The PDK used here is IHP SG13G2 with a modified .lib file: the timing, capacitance and power values were changed, while the .lef, .gds and wire RC files are unchanged. All results below are for the modified .lib, and differ from what the original PDK gives.

`config.mk`:
```
export PLATFORM = ihp-sg13g2
export DESIGN_NAME = pwm_capture
export DESIGN_NICKNAME = d
export VERILOG_FILES = /design/src/rtl/pwm_capture.sv
export SDC_FILE = /design/constraint.sdc
export NUM_CORES = 1
export LEC_CHECK = 0
export ABC_CLOCK_PERIOD_IN_PS = 4900
export BUFFER_PORTS_ARGS = -buffer_cell sg13g2_buf_2
export CAP_MARGIN = 20
export CORE_MARGIN = 22
export CORE_UTILIZATION = 60
export CTS_BUF_LIST = sg13g2_buf_4
export CTS_CLUSTER_SIZE = 4
export DETAILED_ROUTE_END_ITERATION = 12
export GPL_TIMING_DRIVEN = 0
export LIB_FILES = /design/modified/sg13g2_stdcell_typ_1p20V_25C.lib
export PLACE_DENSITY = 0.84
export RECOVER_POWER = 50
export SLEW_MARGIN = 5
export SYNTH_ARGS = -nofsm -noshare
export SYNTH_HDL_FRONTEND = slang
export SYNTH_SLANG_ARGS = --single-unit
```
`constraint.sdc`:
```
create_clock -name clk -period 4.9 [get_ports clk]
set_input_delay 1.47 -clock clk [delete_from_list [all_inputs] [get_ports clk]]
set_output_delay 1.47 -clock clk [all_outputs]
set_load 0.02 [all_outputs]
```
`src/rtl/pwm_capture.sv`:
```
// pwm_capture: measures an incoming PWM waveform.
// Reports high time, period and a 4-bit duty code, and flags an edge-less input.
module pwm_capture #(
    parameter int  PWM_FREQ        = 1_000,
    parameter int  CLK_FREQ        = 200_000_000,
    parameter int  TIMEOUT_PERIODS = 2,
    localparam int CNT_THRESH      = CLK_FREQ / PWM_FREQ,
    localparam int CNT_MAX         = TIMEOUT_PERIODS * CNT_THRESH,
    localparam int CNT_WIDTH       = $clog2(CNT_MAX + 1)
) (
    input  logic                 clk,
    input  logic                 arst_n,
    input  logic                 pwm_in,
    output logic [3:0]           duty_cycle,
    output logic [CNT_WIDTH-1:0] high_time,
    output logic [CNT_WIDTH-1:0] period,
    output logic                 meas_valid,
    output logic                 static_lvl,
    output logic                 overrun
);

    localparam logic [CNT_WIDTH-1:0] CNT_SAT = CNT_WIDTH'(CNT_MAX);

    typedef enum logic [1:0] {ST_IDLE, ST_HIGH, ST_LOW} state_t;

    state_t               state;
    logic                 sync1, pwm_s, pwm_d;
    logic [CNT_WIDTH-1:0] cnt;
    logic [CNT_WIDTH-1:0] high_q;

    logic                 div_busy;
    logic [1:0]           div_step;
    logic [CNT_WIDTH:0]   div_rem;
    logic [3:0]           div_q;
    logic [CNT_WIDTH-1:0] div_high;
    logic [CNT_WIDTH-1:0] div_per;

    logic                 rise, fall, timeout_hit, closing, div_start, div_done;
    logic [CNT_WIDTH:0]   rem_sh, rem_nx;
    logic                 rem_ge;
    logic [3:0]           q_nx;

    // Edge detection, timeout detection and one restoring-division step.
    always_comb begin
        rise        = pwm_s & ~pwm_d;
        fall        = ~pwm_s & pwm_d;
        // Fires only on the clock where cnt steps onto saturation, so a static
        // input produces exactly one event until the next rise restarts cnt.
        timeout_hit = (cnt == CNT_SAT - CNT_WIDTH'(1)) && !rise;
        closing     = (state == ST_LOW) && rise;
        div_start   = closing && !div_busy;
        div_done    = div_busy && (div_step == 2'd3);
        rem_sh      = {div_rem[CNT_WIDTH-1:0], 1'b0};
        rem_ge      = (rem_sh >= {1'b0, div_per});
        rem_nx      = rem_ge ? (rem_sh - {1'b0, div_per}) : rem_sh;
        q_nx        = {div_q[2:0], rem_ge};
    end

    // Two-flop synchronizer plus one delay stage for edge detection.
    always_ff @(posedge clk) begin
        if (!arst_n) begin
            sync1 <= 1'b0;
            pwm_s <= 1'b0;
            pwm_d <= 1'b0;
        end else begin
            sync1 <= pwm_in;
            pwm_s <= sync1;
            pwm_d <= pwm_s;
        end
    end

    // Free-running interval counter, restarted by each rise, saturating.
    always_ff @(posedge clk) begin
        if (!arst_n) begin
            cnt <= '0;
        end else if (rise) begin
            cnt <= CNT_WIDTH'(1);
        end else if (cnt != CNT_SAT) begin
            cnt <= cnt + CNT_WIDTH'(1);
        end
    end

    // Measurement FSM: tracks rise-fall-rise and captures the high time.
    always_ff @(posedge clk) begin
        if (!arst_n) begin
            state  <= ST_IDLE;
            high_q <= '0;
        end else if (timeout_hit) begin
            state <= ST_IDLE;
        end else begin
            case (state)
                ST_IDLE: if (rise) state <= ST_HIGH;
                ST_HIGH: if (fall) begin
                    high_q <= cnt;
                    state  <= ST_LOW;
                end
                ST_LOW:  if (rise) state <= ST_HIGH;
                default: state <= ST_IDLE;
            endcase
        end
    end

    // Four-step divider; keeps its own copy of the operands so that the
    // measurement can run ahead while the quotient is being formed.
    always_ff @(posedge clk) begin
        if (!arst_n) begin
            div_busy <= 1'b0;
            div_step <= '0;
            div_rem  <= '0;
            div_q    <= '0;
            div_high <= '0;
            div_per  <= '0;
        end else if (timeout_hit) begin
            div_busy <= 1'b0;
        end else if (div_start) begin
            div_busy <= 1'b1;
            div_step <= '0;
            div_rem  <= {1'b0, high_q};
            div_q    <= '0;
            div_high <= high_q;
            div_per  <= cnt;
        end else if (div_busy) begin
            div_rem  <= rem_nx;
            div_q    <= q_nx;
            div_step <= div_step + 2'd1;
            if (div_step == 2'd3) div_busy <= 1'b0;
        end
    end

    // Output registers: publish measurements, timeout values and overrun.
    always_ff @(posedge clk) begin
        if (!arst_n) begin
            duty_cycle <= '0;
            high_time  <= '0;
            period     <= '0;
            meas_valid <= 1'b0;
            static_lvl <= 1'b0;
            overrun    <= 1'b0;
        end else begin
            meas_valid <= 1'b0;
            overrun    <= closing && div_busy;
            if (timeout_hit) begin
                static_lvl <= 1'b1;
                high_time  <= '0;
                period     <= '0;
                duty_cycle <= pwm_s ? 4'hF : 4'h0;
                meas_valid <= 1'b1;
            end else if (div_done) begin
                static_lvl <= 1'b0;
                high_time  <= div_high;
                period     <= div_per;
                duty_cycle <= q_nx;
                meas_valid <= 1'b1;
            end
        end
    end

endmodule
```
`ihp-sg13g2_excerpts/config.mk`:
```
# Excerpt of ihp-sg13g2/config.mk
# A value set with ?= is a default, which the design's own settings replace.
export DONT_USE_CELLS += \
sg13g2_lgcp_1 \
sg13g2_sighold \
sg13g2_slgcp_1 \
sg13g2_dfrbp_2
export IO_PLACER_V ?= Metal2
export IO_PLACER_H ?= Metal3
export CORE_MARGIN ?= 17.5
export PLACE_DENSITY ?= 0.65
export MIN_ROUTING_LAYER    ?= Metal2
export MAX_ROUTING_LAYER    ?= Metal5
```
`ihp-sg13g2_excerpts/tech.lef`:
```
# Excerpt of ihp-sg13g2/lef/sg13g2_tech.lef
LAYER Metal1
  TYPE ROUTING ;
  DIRECTION HORIZONTAL ;
  PITCH 0.42 ;
  WIDTH 0.16 ;
END Metal1
LAYER Metal2
  TYPE ROUTING ;
  DIRECTION VERTICAL ;
  PITCH 0.48 ;
  WIDTH 0.20 ;
END Metal2
LAYER Metal3
  TYPE ROUTING ;
  DIRECTION HORIZONTAL ;
  PITCH 0.42 ;
  WIDTH 0.20 ;
END Metal3
LAYER Metal4
  TYPE ROUTING ;
  DIRECTION VERTICAL ;
  PITCH 0.48 ;
  WIDTH 0.20 ;
END Metal4
LAYER Metal5
  TYPE ROUTING ;
  DIRECTION HORIZONTAL ;
  PITCH 0.42 ;
  WIDTH 0.20 ;
END Metal5
# Excerpt of ihp-sg13g2/lef/sg13g2_stdcell.lef
SITE CoreSite
  CLASS CORE ;
  SIZE 0.48 BY 3.78 ;
END CoreSite
```
`ihp-sg13g2_excerpts/setRC.tcl`:
```
# Excerpt of ihp-sg13g2/setRC.tcl
# kohm/um and pF/um, for estimates until the routed wires are extracted.
set_layer_rc -layer Metal2 -resistance 2.53519E-03 -capacitance 1.69121E-04
set_layer_rc -layer Metal3 -resistance 1.54329E-03 -capacitance 1.82832E-04
set_layer_rc -layer Metal4 -resistance 6.31424E-04 -capacitance 1.66454E-04
set_layer_rc -layer Metal5 -resistance 6.84051E-04 -capacitance 8.57431E-05
set_wire_rc -signal -resistance 2.07259E-03 -capacitance 1.73072E-04
set_wire_rc -clock -resistance 2.48603E-03 -capacitance 1.44812E-04
```
`ihp-sg13g2_excerpts/modified/cells.lib`:
```
/* modified .lib: these are not the original PDK's values */
/* Excerpt of the modified library that the flow read. Cells: for some kinds of gate, the type with
   the most instances after synthesis of the first run. It also covers part of the worst setup path
   after synthesis of the first run. Some of that path's arcs have their delay table, with only the
   index points near the path's slews and loads. The other tables are samples, cut to their first
   index points. Everything else is left out. */
/* /design/modified/sg13g2_stdcell_typ_1p20V_25C.lib (modified) */
library (sg13g2_stdcell_typ_1p20V_25C) {
  delay_model : table_lookup;
  capacitive_load_unit (1,pf);
  leakage_power_unit : "1pW";
  time_unit : "1ns";
  voltage_unit : "1V";
  nom_voltage : 1.2;
  power_lut_template (POWER_7x7ds1) {
    variable_1 : input_transition_time;
    variable_2 : total_output_net_capacitance;
  }
  lu_table_template (TIMING_DELAY_7x7ds1) {
    variable_1 : input_net_transition;
    variable_2 : total_output_net_capacitance;
  }
  power_lut_template (passive_POWER_7x1ds1) {
    variable_1 : input_transition_time;
  }
  cell (sg13g2_a21oi_1) {
    area : 9.072;
    cell_leakage_power : 182.018;
    pin (Y) {
      direction : "output";
      function : "!((A1*A2)+B1)";
      timing () {
        related_pin : "A1";
        timing_sense : negative_unate;
        timing_type : combinational;
        cell_rise (TIMING_DELAY_7x7ds1) {
          index_1 ("0.0186, 0.0966");
          index_2 ("0.001, 0.0234, 0.039");
          values ( \
            "0.03659, 0.139388, 0.209614", \
            "0.0566653, 0.164706, 0.235263" \
          );
        }
      }
      internal_power () {
        related_pin : "B1";
        rise_power (POWER_7x7ds1) {
          index_1 ("0.0186, 0.0966");
          index_2 ("0.001, 0.0234, 0.039");
          values ( \
            "0.00224888, 0.00269757, 0.00265618", \
            "0.00218927, 0.00244801, 0.00249617" \
          );
        }
      }
    }
    pin (A1) {
      direction : "input";
      capacitance : 0.00298378;
    }
    pin (A2) {
      direction : "input";
      capacitance : 0.003019;
    }
    pin (B1) {
      direction : "input";
      capacitance : 0.00284951;
    }
  }
  cell (sg13g2_and2_1) {
    area : 9.072;
    cell_leakage_power : 152.747;
    pin (X) {
      direction : "output";
      function : "(A*B)";
    }
    pin (A) {
      direction : "input";
      capacitance : 0.00211032;
    }
    pin (B) {
      direction : "input";
      capacitance : 0.00210498;
    }
  }
  cell (sg13g2_and3_1) {
    area : 12.7008;
    pin (X) {
      direction : "output";
      function : "(A*B*C)";
      timing () {
        related_pin : "C";
        timing_sense : positive_unate;
        timing_type : combinational;
        cell_rise (TIMING_DELAY_7x7ds1) {
          index_1 ("0.174, 0.3294");
          index_2 ("0.001, 0.0234");
          values ( \
            "0.161946, 0.244063", \
            "0.195549, 0.280833" \
          );
        }
      }
    }
    pin (A) {
      direction : "input";
      capacitance : 0.00210465;
    }
    pin (B) {
      direction : "input";
      capacitance : 0.00208696;
    }
    pin (C) {
      direction : "input";
      capacitance : 0.00209366;
    }
  }
  cell (sg13g2_buf_1) {
    area : 7.2576;
    cell_leakage_power : 116.936;
    pin (X) {
      direction : "output";
      function : "A";
      timing () {
        related_pin : "A";
        timing_sense : positive_unate;
        timing_type : combinational;
        cell_rise (TIMING_DELAY_7x7ds1) {
          index_1 ("0.0186, 0.0966");
          index_2 ("0.0234, 0.039, 0.0648");
          values ( \
            "0.0980178, 0.135057, 0.196196", \
            "0.126844, 0.163944, 0.224986" \
          );
        }
      }
    }
    pin (A) {
      direction : "input";
      capacitance : 0.00203705;
    }
  }
  cell (sg13g2_dfrbpq_1) {
    area : 48.9888;
    cell_leakage_power : 1204.82;
    pin (Q) {
      direction : "output";
      function : "IQ";
      timing () {
        related_pin : "CLK";
        timing_sense : non_unate;
        timing_type : rising_edge;
        cell_rise (TIMING_DELAY_7x7ds1) {
          index_1 ("0.0186, 0.0966");
          index_2 ("0.001, 0.0234");
          values ( \
            "0.140681, 0.1994", \
            "0.174495, 0.233732" \
          );
        }
      }
    }
    pin (CLK) {
      direction : "input";
      capacitance : 0.00229883;
      internal_power () {
        rise_power (passive_POWER_7x1ds1) {
          index_1 ("0.0186, 0.0966");
          values ( \
            "0.0110468, 0.0106605" \
          );
        }
      }
    }
    pin (D) {
      direction : "input";
      capacitance : 0.00117828;
    }
    pin (RESET_B) {
      direction : "input";
      capacitance : 0.00422193;
    }
    ff (IQ,IQN) {
      clear : "RESET_B'";
      clocked_on : "CLK";
      next_state : "D";
    }
  }
  cell (sg13g2_inv_1) {
    area : 5.4432;
    cell_leakage_power : 69.3035;
    pin (Y) {
      direction : "output";
      function : "!(A)";
      timing () {
        related_pin : "A";
        timing_sense : negative_unate;
        timing_type : combinational;
        cell_fall (TIMING_DELAY_7x7ds1) {
          index_1 ("0.0966, 0.174, 0.3294");
          index_2 ("0.001, 0.0234");
          values ( \
            "0.0289695, 0.0860305", \
            "0.036797, 0.110883", \
            "0.0466967, 0.148073" \
          );
        }
      }
    }
    pin (A) {
      direction : "input";
      capacitance : 0.00272408;
    }
  }
  cell (sg13g2_mux2_1) {
    area : 18.144;
    cell_leakage_power : 411.386;
    pin (X) {
      direction : "output";
      function : "(!S*A0)+(S*A1)";
      timing () {
        related_pin : "A0";
        timing_sense : positive_unate;
        timing_type : combinational;
        cell_rise (TIMING_DELAY_7x7ds1) {
          index_1 ("0.0186, 0.0966");
          index_2 ("0.001, 0.0234, 0.039");
          values ( \
            "0.074652, 0.141382, 0.183326", \
            "0.108209, 0.175254, 0.217289" \
          );
        }
      }
    }
    pin (A0) {
      direction : "input";
      capacitance : 0.00289177;
    }
    pin (A1) {
      direction : "input";
      capacitance : 0.00299999;
    }
    pin (S) {
      direction : "input";
      capacitance : 0.00525232;
    }
  }
  cell (sg13g2_nand2_1) {
    area : 7.2576;
    cell_leakage_power : 149.492;
    pin (Y) {
      direction : "output";
      function : "!(A*B)";
      internal_power () {
        related_pin : "B";
        rise_power (POWER_7x7ds1) {
          index_1 ("0.0186, 0.0966, 0.174");
          index_2 ("0.001, 0.0234");
          values ( \
            "0.00272377, 0.00292979", \
            "0.00251076, 0.00273971", \
            "0.00267321, 0.0026536" \
          );
        }
      }
    }
    pin (A) {
      direction : "input";
      capacitance : 0.00320338;
    }
    pin (B) {
      direction : "input";
      capacitance : 0.00330571;
    }
  }
  cell (sg13g2_nand4_1) {
    area : 10.8864;
    pin (Y) {
      direction : "output";
      function : "!(A*B*C*D)";
      timing () {
        related_pin : "C";
        timing_sense : negative_unate;
        timing_type : combinational;
        cell_rise (TIMING_DELAY_7x7ds1) {
          index_1 ("0.0186, 0.0966, 0.174");
          index_2 ("0.001, 0.0234, 0.039");
          values ( \
            "0.0233916, 0.0685115, 0.0990157", \
            "0.045283, 0.0991144, 0.130237", \
            "0.0579671, 0.124158, 0.158225" \
          );
        }
      }
    }
    pin (A) {
      direction : "input";
      capacitance : 0.00318684;
    }
    pin (B) {
      direction : "input";
      capacitance : 0.00334148;
    }
    pin (C) {
      direction : "input";
      capacitance : 0.00336227;
    }
    pin (D) {
      direction : "input";
      capacitance : 0.00332927;
    }
  }
  cell (sg13g2_nor2_1) {
    area : 7.2576;
    cell_leakage_power : 115.264;
    pin (Y) {
      direction : "output";
      function : "!(A+B)";
    }
    pin (A) {
      direction : "input";
      capacitance : 0.00352719;
    }
    pin (B) {
      direction : "input";
      capacitance : 0.00338611;
    }
  }
  cell (sg13g2_nor3_2) {
    area : 16.3296;
    pin (Y) {
      direction : "output";
      function : "!(A+B+C)";
      timing () {
        related_pin : "A";
        timing_sense : negative_unate;
        timing_type : combinational;
        cell_rise (TIMING_DELAY_7x7ds1) {
          index_1 ("0.0186, 0.0966");
          index_2 ("0.001, 0.0468");
          values ( \
            "0.0712168, 0.280003", \
            "0.0967882, 0.307908" \
          );
        }
      }
    }
    pin (A) {
      direction : "input";
      capacitance : 0.00668124;
    }
    pin (B) {
      direction : "input";
      capacitance : 0.00667209;
    }
    pin (C) {
      direction : "input";
      capacitance : 0.00646335;
    }
  }
  cell (sg13g2_o21ai_1) {
    area : 9.072;
    cell_leakage_power : 281.141;
    pin (Y) {
      direction : "output";
      function : "!((A1+A2)*B1)";
      timing () {
        related_pin : "A2";
        timing_sense : negative_unate;
        timing_type : combinational;
        cell_fall (TIMING_DELAY_7x7ds1) {
          index_1 ("0.0186, 0.0966");
          index_2 ("0.001, 0.0234");
          values ( \
            "0.0401088, 0.136346", \
            "0.0638169, 0.172116" \
          );
        }
      }
    }
    pin (A1) {
      direction : "input";
      capacitance : 0.00300068;
    }
    pin (A2) {
      direction : "input";
      capacitance : 0.00297313;
    }
    pin (B1) {
      direction : "input";
      capacitance : 0.00285657;
    }
  }
  cell (sg13g2_or2_1) {
    area : 9.072;
    cell_leakage_power : 222.896;
    pin (X) {
      direction : "output";
      function : "(A+B)";
      timing () {
        related_pin : "A";
        timing_sense : positive_unate;
        timing_type : combinational;
        cell_rise (TIMING_DELAY_7x7ds1) {
          index_1 ("0.0186, 0.0966");
          index_2 ("0.001, 0.0234, 0.039");
          values ( \
            "0.05073, 0.110107, 0.149197", \
            "0.0841774, 0.144025, 0.183163" \
          );
        }
      }
    }
    pin (A) {
      direction : "input";
      capacitance : 0.00190094;
    }
    pin (B) {
      direction : "input";
      capacitance : 0.00176878;
    }
  }
  cell (sg13g2_tiehi) {
    area : 7.2576;
    cell_leakage_power : 65.034;
    pin (L_HI) {
      direction : "output";
      function : "1";
    }
  }
  cell (sg13g2_xnor2_1) {
    area : 14.5152;
    cell_leakage_power : 313.575;
    pin (Y) {
      direction : "output";
      function : "!(A^B)";
      timing () {
        related_pin : "A";
        timing_sense : non_unate;
        timing_type : combinational;
        cell_rise (TIMING_DELAY_7x7ds1) {
          index_1 ("0.0186, 0.0966");
          index_2 ("0.001, 0.0234, 0.039");
          values ( \
            "0.0326377, 0.111849, 0.165808", \
            "0.0491627, 0.13115, 0.185327" \
          );
        }
      }
    }
    pin (A) {
      direction : "input";
      capacitance : 0.00528448;
    }
    pin (B) {
      direction : "input";
      capacitance : 0.00478301;
    }
  }
}
```
Results with the modified .lib:
The excerpt's cells in the synthesized netlist of the first run
instances and area
  cell type                      number  area (µm²)
  nand2_1                        169     1226.5
  dfrbpq_1                       151     7397.3
  a21oi_1                        98      889.1
  buf_1                          83      602.4
  nor2_1                         81      587.9
  o21ai_1                        44      399.2
  xnor2_1                        35      508.0
  and2_1                         26      235.9
  inv_1                          22      119.8
  mux2_1                         16      290.3
  nand4_1                        11      119.8
  or2_1                          10      90.7
  and3_1                         5       63.5
  nor3_2                         1       16.3
  tiehi                          1       7.3
  types not in the excerpt (20)  166     1861.0
  total                          919     14414.8

Worst setup path after synthesis of the first run, arc by arc
No wires, ideal clock.

start of the path
  path type = input-to-reg
  input arrival = 1.4700 ns

arc by arc
  cell type  arc      transitions   input slew (ns)  output load (pF)  arc delay (ns)  output arrival (ns)
  buf_1      A -> X   rise -> rise  0.0000           0.0269            0.0993          1.5693
  inv_1      A -> Y   rise -> fall  0.0999           0.0117            0.0569          1.6262
  nor3_2     A -> Y   fall -> rise  0.0410           0.0290            0.2064          1.8327
  and3_1     C -> X   rise -> rise  0.2194           0.0031            0.1797          2.0124
  o21ai_1    A2 -> Y  rise -> fall  0.0379           0.0032            0.0559          2.0683
  nand4_1    C -> Y   fall -> rise  0.0517           0.0012            0.0331          2.1013

end of the path
  data arrival time = 2.1013 ns
  required time = 4.7942 ns
  slack = 2.6929 ns

Results with the modified .lib:
==> results of run 1 <==
[worst max-delay path: stages, from the launching register on]
cell and delay [ns]:
dfrbpq_1 0.22, and4_1 0.19, buf_1 0.09, nand4_1 0.18, nor4_1 0.82, or2_1 0.21, buf_1 0.15, nor2_1 0.10
buf_1 0.18, buf_2 0.13, buf_1 0.17, a221oi_1 0.14, nor2_1 0.05
[worst paths after layout]
check | startpoint | endpoint | slack [ns] | depth (start not counted)
worst max-delay path | cnt[3] | div_rem[8] | 2.14 | 12
worst max register to register | cnt[3] | div_rem[8] | 2.14 | 12
worst min register to register | period[1] | period[1] | 0.25 | 2
worst min-delay path | period[1] | period[1] | 0.25 | 2
[state kept, by name, summed over array words and instances (netlist names)]
name and cells:
cnt 19, div_busy 1, div_high 19, div_per 19, div_q 3, div_rem 19, div_step 2, duty_cycle 4
high_q 19, high_time 19, meas_valid 1, overrun 1, period 19, pwm_d 1, pwm_s 1, state 2
static_lvl 1, sync1 1
[per-layer routing]
metal,part of all wire,wire length [um],up-vias,GRT usage
Metal5,0.00069,21,-,0
Metal4,0.051,1540,2,0.00260
Metal3,0.44,13400,244,0.161
Metal2,0.51,15300,3107,0.256
Metal1,-,-,3626,-
[final cells by class]
cell class,instances,area (um^2),share of cell area
clock buffer,49,711,0.0419
buffer,94,735,0.0433
timing repair buffer,93,744,0.0438
multi-input combinational,651,6120,0.360
inverter,22,120,0.00706
sequential,151,7400,0.436
clock inverter,9,49.0,0.00289
tie,151,1100,0.0646
[per-stage QoR]
| step | utilization | hold WS, ns |
|---|---|---|
| 2_1_floorplan | - | 0.229 |
| 3_3_place_gp | 0.681 | 0.235 |
| 3_5_place_dp | 0.696 | 0.240 |
| 4_1_cts | 0.728 | 0.249 |
| 5_1_grt | 0.726 | 0.260 |
| 6_report | 0.726 | 0.247 |
[power breakdown]
group / internal, W / switching [W] / total (W)
clock network: 0.000460 / 0.000298 / 0.000758
logic: 0.0000128 / 0.0000343 / 0.0000472
registers: 0.00167 / 0.00000108 / 0.00167
total: 0.00214 / 0.000333 / 0.00248
[cells in the final DEF (no fill, tap or decap), drive strengths merged]
| master | n |
|---|---|
| buf | 236 |
| nand2 | 170 |
| dfrbpq | 151 |
| tiehi | 151 |
| a21oi | 98 |
| nor2 | 82 |
| o21ai | 44 |
| xnor2 | 35 |
| inv | 31 |
| and2 | 26 |
| nor2b | 26 |
| nand2b | 25 |
| nand3 | 24 |
| a221oi | 17 |
| mux2 | 16 |
| a22oi | 15 |
| xor2 | 14 |
| nand4 | 11 |
| nor4 | 11 |
| or2 | 10 |
| nor3 | 6 |
| and3 | 5 |
| nand3b | 5 |
| a21o | 4 |
| and4 | 3 |
| or4 | 2 |
| or3 | 2 |
[cell families (layout without fill, tap and decap cells)]
group / count (synthesis) / after routing / share of synthesized area
AND/OR/NAND/NOR: 408 / 408 / 0.235
AO/OA/AOI/OAI: 178 / 178 / 0.121
flip-flops: 151 / 151 / 0.513
buffers and inverters: 116 / 267 / 0.0608
XOR/XNOR: 49 / 49 / 0.0493
multiplexers: 16 / 16 / 0.0201
other: 1 / 151 / 0.000503
==> impl_metrics.py, run 1 <==
metrics = {
    "status": {
        "outcome": "complete, but fails checks",
        "violations": "max-fanout violations",
    },
    "logic_synthesis": {
        "ys.flop_type": "dfrbpq_1",
        "synth_area_leader_cell": "dfrbpq_1",
        "synth_area_per_cell_um2": 15.7,
        "yosysMostFrequentCell": "nand2_1",
        "synth_commonest_cells": "nand2_1, dfrbpq_1, a21oi_1",
        "synth_area_um2": 14400,
        "synth_seq_cells": 151,
        "ys_warn_count": 1,
        "synth_top_area_share": 0.513,
        "synthCells": 919,
        "ys_seq_area_frac": 0.513,
        "synth_cell_types": 35,
        "netlist_top_cells_area": "dfrbpq_1, nand2_1, a21oi_1, buf_1, nor2_1",
    },
    "sta": {
        "fmax_ghz": 0.362,
        "finalCritPeriodShare": 0.564,
        "drv_fanout": 1,
        "max-slew-margin-rel": 0.614,
        "finalSetupViolations": 0,
        "fin_setup_tns_ns": 0,
        "drv_slew": 0,
        "skew_ns": 0.0176,
        "tightestPinTransition_ns": 0.968,
        "rsz0062_at_grt": "no",
        "finalHoldViolations": 0,
        "fin_ws_ns": 2.14,
        "finalCriticalPeriod_ns": 2.76,
    },
    "global_route": {
        "antenna_found_initial": 0,
        "grt_pass1_wl_um": 46100,
        "first_global_vias": 6925,
        "grt_max_degree": 17,
        "track_usage": 0.102,
        "gr-total-overflow": 0,
    },
    "finish": {
        "synthToLayoutAreaGrowth_pct": 17.7,
        "final_cells": 1220,
        "layout-drive-gt1-share": 0.0787,
        "stdcell_area_um2": 17000,
        "antenna_cells": 0,
        "fill_cells": 1152,
        "final_nets": 1216,
    },
    "placement": {
        "dpl.cell_count": 1162,
        "io_buffers": 46,
        "dpl.hpwl_um": 23800,
        "place_ws_ns": 2.37,
        "place.gp.congestion": 0.504,
        "placed_area_um2": 16300,
    },
    "power_and_ir_drop": {
        "cellPowerDensity_nw_per_um2": 146,
        "vdd.ir_drop.worst_mv": 4.13,
        "p_leak_nw": 643,
        "power_w": 0.00248,
    },
    "routing": {
        "drtIter0Drc": 433,
        "vias": 6979,
        "wirelength_um": 30200,
        "drc_errors": 0,
        "firstDrtPassIters": 4,
        "ant_nets": 0,
        "wl_per_cell_um": 24.8,
        "via_per_inst": 5.72,
    },
    "cts": {
        "cts_tree": "done",
        "cts_made_buffers": 49,
        "cts-hold-fix-buffers": 0,
        "cts-root-buf": "buf_4",
        "clk_path_buf_depth": 3,
        "ctsResizeCount": 0,
        "cts_setup_buffers": 0,
        "clkTransAtPathRegs_ns": 0.04,
        "cts_max_level": 5,
        "cts_sinks": 151,
        "insertion_delay_ns": 0.33,
    },
    "run": {
        "drv_cap": 0,
    },
    "setup_path": {
        "cp.arrival_ns": 2.98,
        "worst-endpoint-required_ns": 5.11,
        "crit_type": "reg2reg",
        "critical_path.startpoint_type": "flop",
        "cp-end-kind": "flop",
        "cp_max_fo": 8,
    },
    "floorplanning": {
        "start_util": 0.617,
        "die_h_um": 199,
        "placeableCoreArea_um2": 23400,
        "nWellTaps": 0,
        "die_w_um": 199,
        "rows": 40,
        "io_pins": 48,
        "die_area_um2": 39600,
    },
    "worst_hold_path": {
        "hold_class": "reg2reg",
    },
}
No activity file was read; power rests on OpenSTA's default activity.
==> inputs of run 2 (changes only) <==
--- a/config.mk
+++ b/config.mk
@@ -5,17 +5,17 @@
 export SDC_FILE = /design/constraint.sdc
 export NUM_CORES = 1
 export LEC_CHECK = 0
-export ABC_CLOCK_PERIOD_IN_PS = 4900
+export ABC_CLOCK_PERIOD_IN_PS = 2400
 export BUFFER_PORTS_ARGS = -buffer_cell sg13g2_buf_2
 export CAP_MARGIN = 20
 export CORE_MARGIN = 22
-export CORE_UTILIZATION = 60
+export CORE_UTILIZATION = 56
 export CTS_BUF_LIST = sg13g2_buf_4
 export CTS_CLUSTER_SIZE = 4
 export DETAILED_ROUTE_END_ITERATION = 12
 export GPL_TIMING_DRIVEN = 0
 export LIB_FILES = /design/modified/sg13g2_stdcell_typ_1p20V_25C.lib
-export PLACE_DENSITY = 0.84
+export PLACE_DENSITY = 0.83
 export RECOVER_POWER = 50
 export SLEW_MARGIN = 5
 export SYNTH_ARGS = -nofsm -noshare
==> constraint.sdc (replaced) <==
create_clock -name clk -period 2.4 [get_ports clk]
set_input_delay 0.72 -clock clk [delete_from_list [all_inputs] [get_ports clk]]
set_output_delay 0.72 -clock clk [all_outputs]
set_load 0.02 [all_outputs]
Results with the modified .lib:
==> impl_metrics.py, run 2 (synthesis results as in run 1) <==
metrics = {
    "status": {
        "outcome": "complete, but fails checks",
        "violations": "max-fanout violations",
    },
    "routing": {
        "drc_errors": 0,
        "wl_metal2_um": 15700,
        "firstDrtPassIters": 4,
        "wl_metal3_um": 12600,
        "drtIter0Drc": 470,
        "vias": 6993,
        "wirelength_um": 30400,
        "ant_nets": 0,
        "via_per_inst": 5.72,
        "route.metal4.wl_um": 1990,
        "wl_per_cell_um": 24.8,
    },
    "run": {
        "drv_cap": 0,
    },
    "cts": {
        "cts_max_level": 5,
        "cts-root-buf": "buf_4",
        "cts-hold-fix-buffers": 0,
        "cts_made_buffers": 49,
        "ctsResizeCount": 0,
        "clk_path_buf_depth": 3,
        "clkTransAtPathRegs_ns": 0.04,
        "cts_tree": "done",
        "cts_sinks": 151,
        "insertion_delay_ns": 0.32,
        "cts_setup_buffers": 0,
    },
    "sta": {
        "tightestPinTransition_ns": 0.485,
        "drv_slew": 0,
        "finalSetupViolations": 0,
        "max-slew-margin-rel": 0.807,
        "finalCriticalPeriod_ns": 2.27,
        "finalHoldViolations": 0,
        "fin_setup_tns_ns": 0,
        "drv_fanout": 1,
        "skew_ns": 0.0122,
        "rsz0062_at_grt": "no",
        "finalCritPeriodShare": 0.944,
        "fmax_ghz": 0.441,
    },
    "setup_path": {
        "cp_top_family": "simple AND/OR/NAND/NOR gates",
        "cp_max_fo": 8,
        "worst-endpoint-required_ns": 2.61,
        "path_cells": "buf_1 > nor2b_1 > nand3b_1 > nor4_1 > nand2_1 > o21ai_1 > buf_2 > buf_1 > or2_1 > buf_1 > buf_2 > buf_1 > nand4_1 > mux2_1 > nand3_1",
        "cp_slowest_cell": "nor4_1",
        "crit_type": "reg2reg",
        "path_buf_inv": 6,
        "cp_slowest_stage_delay_ns": 0.43,
        "cp_common_cell": "buf_1",
        "cp-end-kind": "flop",
        "critical_path.startpoint_type": "flop",
        "cp.arrival_ns": 2.47,
    },
    "finish": {
        "antenna_cells": 0,
        "final_nets": 1219,
        "final_common_cell": "buf_1",
        "final_cell_mix": "buf_1, nand2_1, dfrbpq_1, tiehi, a21oi_1",
        "synthToLayoutAreaGrowth_pct": 17.6,
        "layout-drive-gt1-share": 0.0515,
    },
    "power_and_ir_drop": {
        "pwr-share-clk": 0.305,
        "vdd.ir_drop.worst_mv": 9.37,
        "cellPowerDensity_nw_per_um2": 298,
        "switching_power_w": 0.000671,
        "power_w": 0.00505,
        "seqPwrFrac": 0.676,
        "p_leak_nw": 785,
        "p_sw_frac": 0.133,
        "p_comb_frac": 0.019,
        "p_int_w": 0.00438,
    },
    "global_route": {
        "grt_pass1_wl_um": 46500,
        "first_global_vias": 6850,
        "gr-total-overflow": 0,
        "antenna_found_initial": 0,
        "grt_max_degree": 17,
        "track_usage": 0.0975,
    },
    "floorplanning": {
        "io_pins": 48,
        "die_w_um": 204,
        "die_area_um2": 41800,
        "die_h_um": 204,
        "nWellTaps": 0,
        "placeableCoreArea_um2": 25500,
        "rows": 42,
        "start_util": 0.566,
    },
    "placement": {
        "io_buffers": 46,
        "place.gp.congestion": 0.519,
        "dpl.hpwl_um": 24000,
    },
    "worst_hold_path": {
        "hold_class": "reg2reg",
    },
}
[run 2: cell types whose count changed in the layout (fill, tap and decap cells not counted)]
| cell | change |
|---|---|
| nor2b_1 | +1 |
| buf_8 | +1 |
| nor2b_2 | -1 |
| buf_2 | -35 |
| buf_1 | +37 |
| nor2_1 | -1 |
| nand2_1 | -1 |
| nand2_2 | +1 |
| nor2_2 | +1 |
[run 2: power groups by stage]
stage | clock network [W] | registers [W] | logic, W
after global routing | 0.00166 | 0.00341 | 0.000109
after detailed placement | 0 | 0.00345 | 0.0000906
after CTS | 0.00154 | 0.00341 | 0.0000908
after global placement | 0 | 0.00345 | 0.0000812
final | 0.00154 | 0.00342 | 0.0000968
after floorplan | 0 | 0.00345 | 0.0000632
[run 2: worst reg2reg max path: cells and delay by family, from the launching register on]
kind                   cells  stage delay, ns
and+or+nand+nor            7            0.99
AOI/OAI and AO/OA          1            0.10
DFF                        1            0.15
muxes                      1            0.13
buffers and inverters      6            0.78
[run 2: through the flow]
stage          cell area, um^2  utilization  hold slack [ns]  setup slack [ns]  std cells
6_report                 16900        0.666            0.243             0.135       1223
5_1_grt                  16900        0.666            0.250            0.0156       1223
4_1_cts                  17000        0.669            0.242             0.113       1219
3_5_place_dp             16300        0.639            0.234             0.123       1161
3_3_place_gp             15900        0.626            0.233             0.365       1115
2_1_floorplan            15500            -            0.229             0.817       1069
[run 2: final cells by class]
type                            count  area (um^2)
Sequential cell                   151         7400
Multi-Input combinational cell    651         6120
Tie cell                          151         1100
Clock buffer                       49          711
Clock inverter                      9         49.0
Fill cell                        1330         8510
Timing Repair Buffer               96          699
Buffer                             94          755
Inverter                           22          120
[run 2: final timing paths]
path | startpoint | endpoint | slack, ns | depth (start not counted)
worst min-delay path | high_time[0] | high_time[0] | 0.24 | 2
worst max-delay path | div_rem[13] | div_rem[10] | 0.13 | 15
worst min register to register | high_time[0] | high_time[0] | 0.24 | 2
worst max register to register | div_rem[13] | div_rem[10] | 0.13 | 15
[run 2: per-layer routing]
layer / GRT usage / part of all wire / vias to the layer above
Metal1: - / - / 3628
Metal2: 0.249 / 0.52 / 3082
Metal3: 0.146 / 0.41 / 279
Metal4: 0.00755 / 0.066 / 4
Metal5: 0 / 0.00089 / -
==> inputs of run 3 (changes only) <==
--- a/config.mk
+++ b/config.mk
@@ -5,6 +5,7 @@
 export SDC_FILE = /design/constraint.sdc
 export NUM_CORES = 1
 export LEC_CHECK = 0
+export ABC_AREA = 1
 export ABC_CLOCK_PERIOD_IN_PS = 2400
 export BUFFER_PORTS_ARGS = -buffer_cell sg13g2_buf_2
 export CAP_MARGIN = 20
@@ -17,6 +18,7 @@
 export LIB_FILES = /design/modified/sg13g2_stdcell_typ_1p20V_25C.lib
 export PLACE_DENSITY = 0.83
 export RECOVER_POWER = 50
+export REMOVE_ABC_BUFFERS = 1
 export SLEW_MARGIN = 5
 export SYNTH_ARGS = -nofsm -noshare
 export SYNTH_HDL_FRONTEND = slang
Results with the modified .lib:
==> impl_metrics.py, run 3 <==
metrics = {
    "floorplanning": {
        "start_util": 0.569,
        "io_pins": 48,
        "die_area_um2": 42000,
        "nWellTaps": 0,
        "placeableCoreArea_um2": 25500,
        "rows": 42,
        "die_w_um": 205,
        "die_h_um": 205,
    },
    "worst_hold_path": {
        "hold_class": "reg2reg",
        "worstHoldStart": "sync1",
    },
    "power_and_ir_drop": {
        "cellPowerDensity_nw_per_um2": 302,
        "p_leak_nw": 809,
        "vdd.ir_drop.worst_mv": 7.92,
    },
    "logic_synthesis": {
        "synth_top_area_share": 0.511,
        "synth_area_um2": 14500,
        "ys_seq_area_frac": 0.511,
        "synth_area_leader_cell": "dfrbpq_1",
        "synth_cell_types": 28,
        "synth_seq_cells": 151,
        "synth_commonest_cells": "nand2_1, inv_1, dfrbpq_1",
        "synth_area_per_cell_um2": 14.0,
        "synthCells": 1032,
        "ys_warn_count": 1,
        "ys.flop_type": "dfrbpq_1",
        "netlist_top_cells_area": "dfrbpq_1, nand2_1, inv_1, o21ai_1, a21oi_1",
        "yosysMostFrequentCell": "nand2_1",
    },
    "routing": {
        "wirelength_um": 27200,
        "top_layer_used": "Metal5",
        "drc_errors": 0,
        "wl_per_cell_um": 20.8,
        "firstDrtPassIters": 4,
        "ant_nets": 0,
        "drtIter0Drc": 348,
        "wl_metal2_um": 13700,
        "vias": 6838,
        "route.metal4.wl_um": 1630,
        "wl_metal3_um": 11800,
        "via_per_inst": 5.22,
    },
    "sta": {
        "tightestPinTransition_ns": 0.322,
        "hold_slack_ns": 0.220,
        "finalSetupViolations": 0,
        "max-slew-margin-rel": 0.872,
        "finalCriticalPeriod_ns": 2.17,
        "finalCritPeriodShare": 0.905,
        "drv_fanout": 1,
        "fmax_ghz": 0.461,
        "fin_setup_tns_ns": 0,
        "skew_ns": 0.0114,
        "drv_slew": 0,
        "rsz0062_at_grt": "no",
        "finalHoldViolations": 0,
    },
    "finish": {
        "final_cells": 1309,
        "stdcell_area_um2": 16800,
        "final_common_cell": "nand2_1",
        "antenna_cells": 0,
        "layout-drive-gt1-share": 0.0558,
        "multiInputGateArea_um2": 5350,
        "synthToLayoutAreaGrowth_pct": 15.6,
        "fill_cells": 1340,
        "final_cell_mix": "nand2_1, inv_1, dfrbpq_1, tiehi, buf_1",
        "final_nets": 1305,
        "seqCellArea_um2": 7400,
    },
    "setup_path": {
        "cp.arrival_ns": 2.38,
        "cp_max_fo": 8,
        "cp_common_cell": "nand2_2",
        "worstReg2RegStart": "div_rem[0]",
        "worst-endpoint-required_ns": 2.61,
        "regToRegSetupSlack_ns": 0.23,
        "cp-end-kind": "flop",
        "crit_type": "reg2reg",
        "cp_slowest_stage_delay_ns": 0.20,
        "critPathLaunch": "div_rem[0]",
        "critical_path.startpoint_type": "flop",
        "cp_slowest_cell": "dfrbpq_1",
    },
    "cts": {
        "cts_max_level": 5,
        "cts_sinks": 151,
        "cts-root-buf": "buf_4",
        "cts-hold-fix-buffers": 0,
        "clk_path_buf_depth": 3,
        "clkTransAtPathRegs_ns": 0.03,
        "cts_tree": "done",
        "cts_made_buffers": 49,
        "insertion_delay_ns": 0.32,
    },
    "placement": {
        "io_buffers": 47,
        "dpl.hpwl_um": 21100,
        "place.gp.congestion": 0.506,
        "placed_area_um2": 16100,
        "dpl.cell_count": 1251,
    },
    "global_route": {
        "first_global_vias": 6918,
        "grt_pass1_wl_um": 43500,
        "antenna_found_initial": 0,
        "track_usage": 0.0889,
        "gr-total-overflow": 0,
        "grt_max_degree": 17,
    },
    "status": {
        "violations": "max-fanout violations",
        "outcome": "complete, but fails checks",
    },
    "run": {
        "drv_cap": 0,
    },
}
-- run 3: metrics by stage --
stage,utilization,total power (W),worst slack [ns]
2_1_floorplan,-,0.00352,0.232
3_3_place_gp,0.611,0.00354,-1.41
3_5_place_dp,0.632,0.00356,-0.0250
4_1_cts,0.662,0.00507,0.127
5_1_grt,0.658,0.00521,0.0263
6_report,0.658,0.00506,0.229
-- run 3: repair_timing --
item,in CTS,in global routing
gates resized for setup,0,3
setup buffers,0,0
endpoints found under the setup margin,0,11
-- run 3: kinds of logic (layout without fill, tap and decap cells) --
family                 after synthesis  count (layout)  synth area share
buffers and inverters              284             411             0.119
other                                1             151          0.000501
XOR/XNOR                            18              18            0.0180
flip-flops                         151             151             0.511
AO/OA/AOI/OAI                      185             185             0.122
multiplexers                        19              19            0.0238
AND/OR/NAND/NOR                    374             374             0.206
-- run 3: path summary, 6_finish.rpt --
kind	endpoint	cells past startpoint
worst max-delay path	div_rem[17]	29
worst min-delay path	pwm_s	2
worst max register to register	div_rem[17]	29
worst min register to register	pwm_s	2
-- run 3: layout make-up --
type                            instances  area share
Multi-Input combinational cell        596       0.319
Clock inverter                          9     0.00292
Timing Repair Buffer                  120      0.0524
Sequential cell                       151       0.442
Tie cell                              151      0.0654
Inverter                              233      0.0758
Clock buffer                           49      0.0425
-- run 3: per-layer routing --
| metal | up-vias | GRT usage |
|---|---|---|
| Metal1 | 3688 | - |
| Metal2 | 2914 | 0.219 |
| Metal3 | 234 | 0.140 |
| Metal4 | 2 | 0.00562 |
| Metal5 | - | 0 |
-- run 3: report_power, final --
part / internal, W / switching, W / total, W
Sequential: 0.00342 / 0.00000521 / 0.00342
Combinational: 0.0000292 / 0.0000842 / 0.000114
Clock: 0.000939 / 0.000586 / 0.00153
-- run 3: critical path, delay by kind of cell (launching register included) --
family                 cells  cell delay, ns
AND/OR/NAND/NOR           23            1.12
buffers and inverters      4            0.62
flip-flops                 1            0.20
AO/OA/AOI/OAI              1            0.04
XOR/XNOR                   1            0.07
